`config.mk`:
```
export PLATFORM = ihp-sg13g2
export DESIGN_NAME = xc_aessub
export DESIGN_NICKNAME = d
export VERILOG_FILES = /design/src/rtl/xc_aes_pkg.sv /design/src/rtl/xc_aessub_sbox.sv /design/src/rtl/xc_aessub.sv
export SDC_FILE = /design/constraint.sdc
export NUM_CORES = 2
export LEC_CHECK = 0
export BUFFER_PORTS_ARGS = -buffer_cell sg13g2_buf_2
export CORE_MARGIN = 18
export CORE_UTILIZATION = 30
export DETAILED_ROUTE_END_ITERATION = 8
export GPL_TIMING_DRIVEN = 1
export PLACE_DENSITY = 0.46
export SYNTH_ARGS = -nofsm -noshare
export SYNTH_HDL_FRONTEND = slang
export SYNTH_SLANG_ARGS = --single-unit
```
`constraint.sdc`:
```
create_clock -name vclk -period 27.9
set_input_delay 5.58 -clock vclk [all_inputs]
set_output_delay 5.58 -clock vclk [all_outputs]
set_load 0.05 [all_outputs]
```
`src/rtl/xc_aes_pkg.sv`:
```
// Shared AES constants and GF(2^8) helpers for the crypto instruction units.
// The MixColumns unit reuses AesPoly for its xtime reduction.
package xc_aes_pkg;

    localparam logic [7:0] AesPoly     = 8'h1b;
    localparam logic [7:0] AffFwdConst = 8'h63;
    localparam logic [7:0] AffInvConst = 8'h05;

    // Rotation offsets of the forward and inverse affine transforms.
    localparam int unsigned AffFwdRot0 = 1;
    localparam int unsigned AffFwdRot1 = 2;
    localparam int unsigned AffFwdRot2 = 3;
    localparam int unsigned AffFwdRot3 = 4;
    localparam int unsigned AffInvRot0 = 1;
    localparam int unsigned AffInvRot1 = 3;
    localparam int unsigned AffInvRot2 = 6;

    // Byte-serial S-box state: which operand byte feeds the shared S-box.
    typedef enum logic [1:0] {
        StC0,
        StC1,
        StC2,
        StC3
    } aessub_fsm_e;

    function automatic logic [7:0] rotl8(input logic [7:0] b, input int unsigned n);
        logic [15:0] t;
        t = {b, b} << n;
        return t[15:8];
    endfunction

    function automatic logic [7:0] xtime(input logic [7:0] a);
        return {a[6:0], 1'b0} ^ (a[7] ? AesPoly : 8'h00);
    endfunction

    function automatic logic [7:0] gf_mul(input logic [7:0] a, input logic [7:0] b);
        logic [7:0] acc;
        logic [7:0] p;
        acc = 8'h00;
        p   = a;
        for (int i = 0; i < 8; i++) begin
            if (b[i]) begin
                acc = acc ^ p;
            end
            p = xtime(p);
        end
        return acc;
    endfunction

    // a^254 by square-and-multiply; maps 0 to 0 without a special case.
    function automatic logic [7:0] gf_inv(input logic [7:0] a);
        logic [7:0] sq;
        logic [7:0] acc;
        sq  = a;
        acc = 8'h01;
        for (int i = 0; i < 7; i++) begin
            sq  = gf_mul(sq, sq);
            acc = gf_mul(acc, sq);
        end
        return acc;
    endfunction

    function automatic logic [7:0] aff_fwd(input logic [7:0] x);
        return x ^ rotl8(x, AffFwdRot0) ^ rotl8(x, AffFwdRot1) ^ rotl8(x, AffFwdRot2)
                 ^ rotl8(x, AffFwdRot3) ^ AffFwdConst;
    endfunction

    function automatic logic [7:0] aff_inv(input logic [7:0] s);
        return rotl8(s, AffInvRot0) ^ rotl8(s, AffInvRot1) ^ rotl8(s, AffInvRot2) ^ AffInvConst;
    endfunction

endpackage

```
`src/rtl/xc_aessub_sbox.sv`:
```
// Single-byte combinational AES S-box / inverse S-box built from affine maps
// around a GF(2^8) inversion, so no lookup table is needed.
module xc_aessub_sbox (
    input  logic [7:0] in,
    input  logic       inv,
    output logic [7:0] out
);
    import xc_aes_pkg::*;

    logic [7:0] gf_in;
    logic [7:0] gf_out;

    always_comb begin
        gf_in  = inv ? aff_inv(in) : in;
        gf_out = gf_inv(gf_in);
        out    = inv ? gf_out : aff_fwd(gf_out);
    end

endmodule

```
`src/rtl/xc_aessub.sv`:
```
// AES SubBytes / InvSubBytes instruction unit feeding MixColumns.
// FAST=1: four S-boxes, single cycle. FAST=0: one shared S-box, byte-serial over 4 cycles.
module xc_aessub #(
    parameter bit FAST = 1'b1
) (
    input  logic        clock,
    input  logic        reset,
    input  logic        flush,
    input  logic        valid,
    input  logic [31:0] rs1,
    input  logic [31:0] rs2,
    input  logic        enc,
    output logic        ready,
    output logic [31:0] result
);
    import xc_aes_pkg::*;

    logic [7:0] byte_in [4];
    logic       unused_ops;

    // Gate operands with valid so idle cycles do not toggle the S-box logic.
    assign byte_in[0] = rs1[7:0]   & {8{valid}};
    assign byte_in[1] = rs1[15:8]  & {8{valid}};
    assign byte_in[2] = rs2[23:16] & {8{valid}};
    assign byte_in[3] = rs2[31:24] & {8{valid}};

    assign unused_ops = ^{rs1[31:16], rs2[15:0]};

    if (FAST) begin : g_fast
        logic [7:0] sbox_out [4];
        logic       unused_seq;

        for (genvar i = 0; i < 4; i++) begin : g_sbox
            xc_aessub_sbox u_sbox (
                .in  (byte_in[i]),
                .inv (~enc),
                .out (sbox_out[i])
            );
        end

        assign unused_seq = ^{clock, reset, flush};
        assign ready      = valid;
        assign result     = {sbox_out[3], sbox_out[2], sbox_out[1], sbox_out[0]} & {32{valid}};
    end else begin : g_serial
        aessub_fsm_e fsm_q, fsm_d;
        logic [7:0]  r0_q, r0_d;
        logic [7:0]  r1_q, r1_d;
        logic [7:0]  r2_q, r2_d;
        logic [7:0]  sbox_in;
        logic [7:0]  sbox_out;

        assign sbox_in = byte_in[fsm_q];

        xc_aessub_sbox u_sbox (
            .in  (sbox_in),
            .inv (~enc),
            .out (sbox_out)
        );

        // The last byte comes straight from the S-box, so ready lands in C3.
        assign ready  = (fsm_q == StC3) && valid;
        assign result = {sbox_out, r2_q, r1_q, r0_q} & {32{ready}};

        always_comb begin
            fsm_d = fsm_q;
            r0_d  = r0_q;
            r1_d  = r1_q;
            r2_d  = r2_q;

            if (flush) begin
                fsm_d = StC0;
            end else if (valid && !ready) begin
                case (fsm_q)
                    StC0:    fsm_d = StC1;
                    StC1:    fsm_d = StC2;
                    StC2:    fsm_d = StC3;
                    default: fsm_d = StC3;
                endcase
            end

            if (valid) begin
                case (fsm_q)
                    StC0:    r0_d = sbox_out;
                    StC1:    r1_d = sbox_out;
                    StC2:    r2_d = sbox_out;
                    default: ;
                endcase
            end
        end

        always_ff @(posedge clock) begin
            if (reset) begin
                fsm_q <= StC0;
                r0_q  <= 8'h00;
                r1_q  <= 8'h00;
                r2_q  <= 8'h00;
            end else begin
                fsm_q <= fsm_d;
                r0_q  <= r0_d;
                r1_q  <= r1_d;
                r2_q  <= r2_d;
            end
        end
    end

endmodule

```
==> impl_metrics.tcl <==
set metrics [dict create \
    fin_util_pct 28.6 \
    grt_pass1_vias 52900 \
    seq_cells 0 \
    die_area_um2 347000 \
    fin_crit_sh_pct 91.0 \
    seq_area_frac_synth_pct 0 \
    yosys.area.top_type_share_pct 34.7 \
    syn_area_per_cell_um2 10.7 \
    start_util_pct 30.1 \
    holdWs_ns 11.87 \
    die_x_um 589 \
    hpwl_um 213000 \
    globalplace.congestion 0.495 \
    syn_area_um2 91800 \
    min_period_ns 25.38 \
    synthTopCellsByArea "xnor2_1 (35%), nor2_1 (9.7%), xor2_1 (7.5%)" \
    worstSetupEndpointType "primary output" \
    fp-row-count 146 \
    ys_types 39 \
    clock.fmax_mhz 39.4 \
    rsz0062_at_grt "false" \
    num_tap_cells 0 \
    final_nets 8291 \
    max_stage_delay_ns 0.59 \
    grt_pass1_wl_um 385000 \
    drc 0 \
    area.growth.synth_to_final_pct -5.01 \
    cp-start-kind "primary input" \
    clockBufferCount 0 \
    drt-total-wl_um 258000 \
    seq_area_um2 0 \
    vias 53600 \
    die_h_um 589 \
    slew_viol_final 0 \
    outcome "completed" \
    syn_nets 8645 \
    grtUsageTotal_pct 9.20 \
    setup_ws_ns 2.52 \
    max_slew_margin_pct 69.0 \
    critPathKind "primary input to primary output" \
    postCtsSetupBuffers 0 \
    crit_top_cell "xnor2_1" \
    wl_per_cell_um 31.4 \
    grt_max_degree 9 \
    ios 102 \
    ctsHoldBuffers 0 \
    setup_viol_count_final 0 \
    worst_slew_pin_slew_ns 0.778 \
    yosysTopAreaCell "xnor2_1" \
    cts_resized 0 \
    drt_pre_antenna_iters 5 \
    drv_fanout 0 \
    port-buffer-count 67 \
    arrival_ns 19.80 \
    crit_fanout 8 \
    antenna_found_initial 23 \
    hold_viol 0 \
    overflow 0 \
    syn_inst 8576 \
    coreArea_um2 305000 \
    place_ws_ns 2.58 \
    drtIter0Drc 3316 \
    crit_slowest_cell "xnor2_1" \
    hold_path_class "primary input to primary output" \
    ys_warn_count 0 \
    viasPerCell 6.52 \
    maxCapViolCount 0 \
    drive_gt1_share_pct 1.11 \
    setup_tns_ns 0 \
    required_ns 22.32 \
    ant_nets 0 \
]
## area by class of cell
class                      count  area, um2
multi-input combinational   7281      80500
fill                       21800     218000
antenna                        1       5.44
inverter                     131        720
timing repair buffer         808       5990
## routing by layer
metal	share of wire, %	wire [um]	global-route usage, %	vias up
Metal5	0.084	216	0	-
Metal1	-	-	-	26700
Metal3	46	118000	15.4	1565
Metal2	50	128000	21.7	25300
Metal4	4.5	11600	0.161	31
## layout by cell type (no fill, tap or decap), drive strengths merged
cell type / n
or2: 48
a21oi: 432
xnor2: 2196
nand2: 778
nor3: 213
nand4: 57
or4: 13
inv: 131
nand3b: 28
a221oi: 103
mux4: 2
nor2: 1232
nand3: 270
a21o: 109
a22oi: 214
antennanp: 1
and4: 12
o21ai: 559
mux2: 147
xor2: 477
and3: 42
nand2b: 107
nor2b: 68
buf: 808
and2: 82
nor4: 44
or3: 48
## worst max-delay path: cells and delay by family
family | cells | cell delay [ns]
AOI/OAI and AO/OA | 3 | 0.46
xor gates and xnor gates | 38 | 10.64
buffers and inverters | 4 | 0.75
muxes | 1 | 0.35
and+or+nand+nor | 13 | 2.00
## cell families (layout without fill, tap and decap cells)
logic type             count (synthesis)  count (layout)  synth area share [%]
buffers and inverters               1295             939                  12.3
XOR/XNOR                            2673            2673                  42.3
AO/OA/AOI/OAI                       1417            1417                  15.5
other                                  0               1                     0
multiplexers                         149             149                  2.99
AND/OR/NAND/NOR                     3042            3042                  27.0
## final timing paths
path | start | endpoint | cells after the start | slack [ns]
hold / removal | valid | ready | 4 | 11.87
setup / recovery | enc | result[5] | 59 | 2.52
## synthesized netlist by cell type (127+ instances only)
| cell type | instances |
|---|---|
| inv_1 | 127 |
| nand2_1 | 776 |
| a21oi_1 | 428 |
| buf_1 | 635 |
| buf_4 | 144 |
| xor2_1 | 477 |
| nor2_1 | 1227 |
| o21ai_1 | 559 |
| buf_2 | 359 |
| mux2_1 | 145 |
| a22oi_1 | 214 |
| nand3_1 | 270 |
| nor3_1 | 213 |
| xnor2_1 | 2196 |
## stage by stage
stage               cells  cell area, um2
finish               8221           87200
global route         8221           87200
floorplan            8576           91800
detailed placement   8220           87200
global placement     8220           87200
CTS                  8220           87200
Power is not shown: default switching activity piles up to over one toggle a cycle in this logic, so the estimate is an artifact.
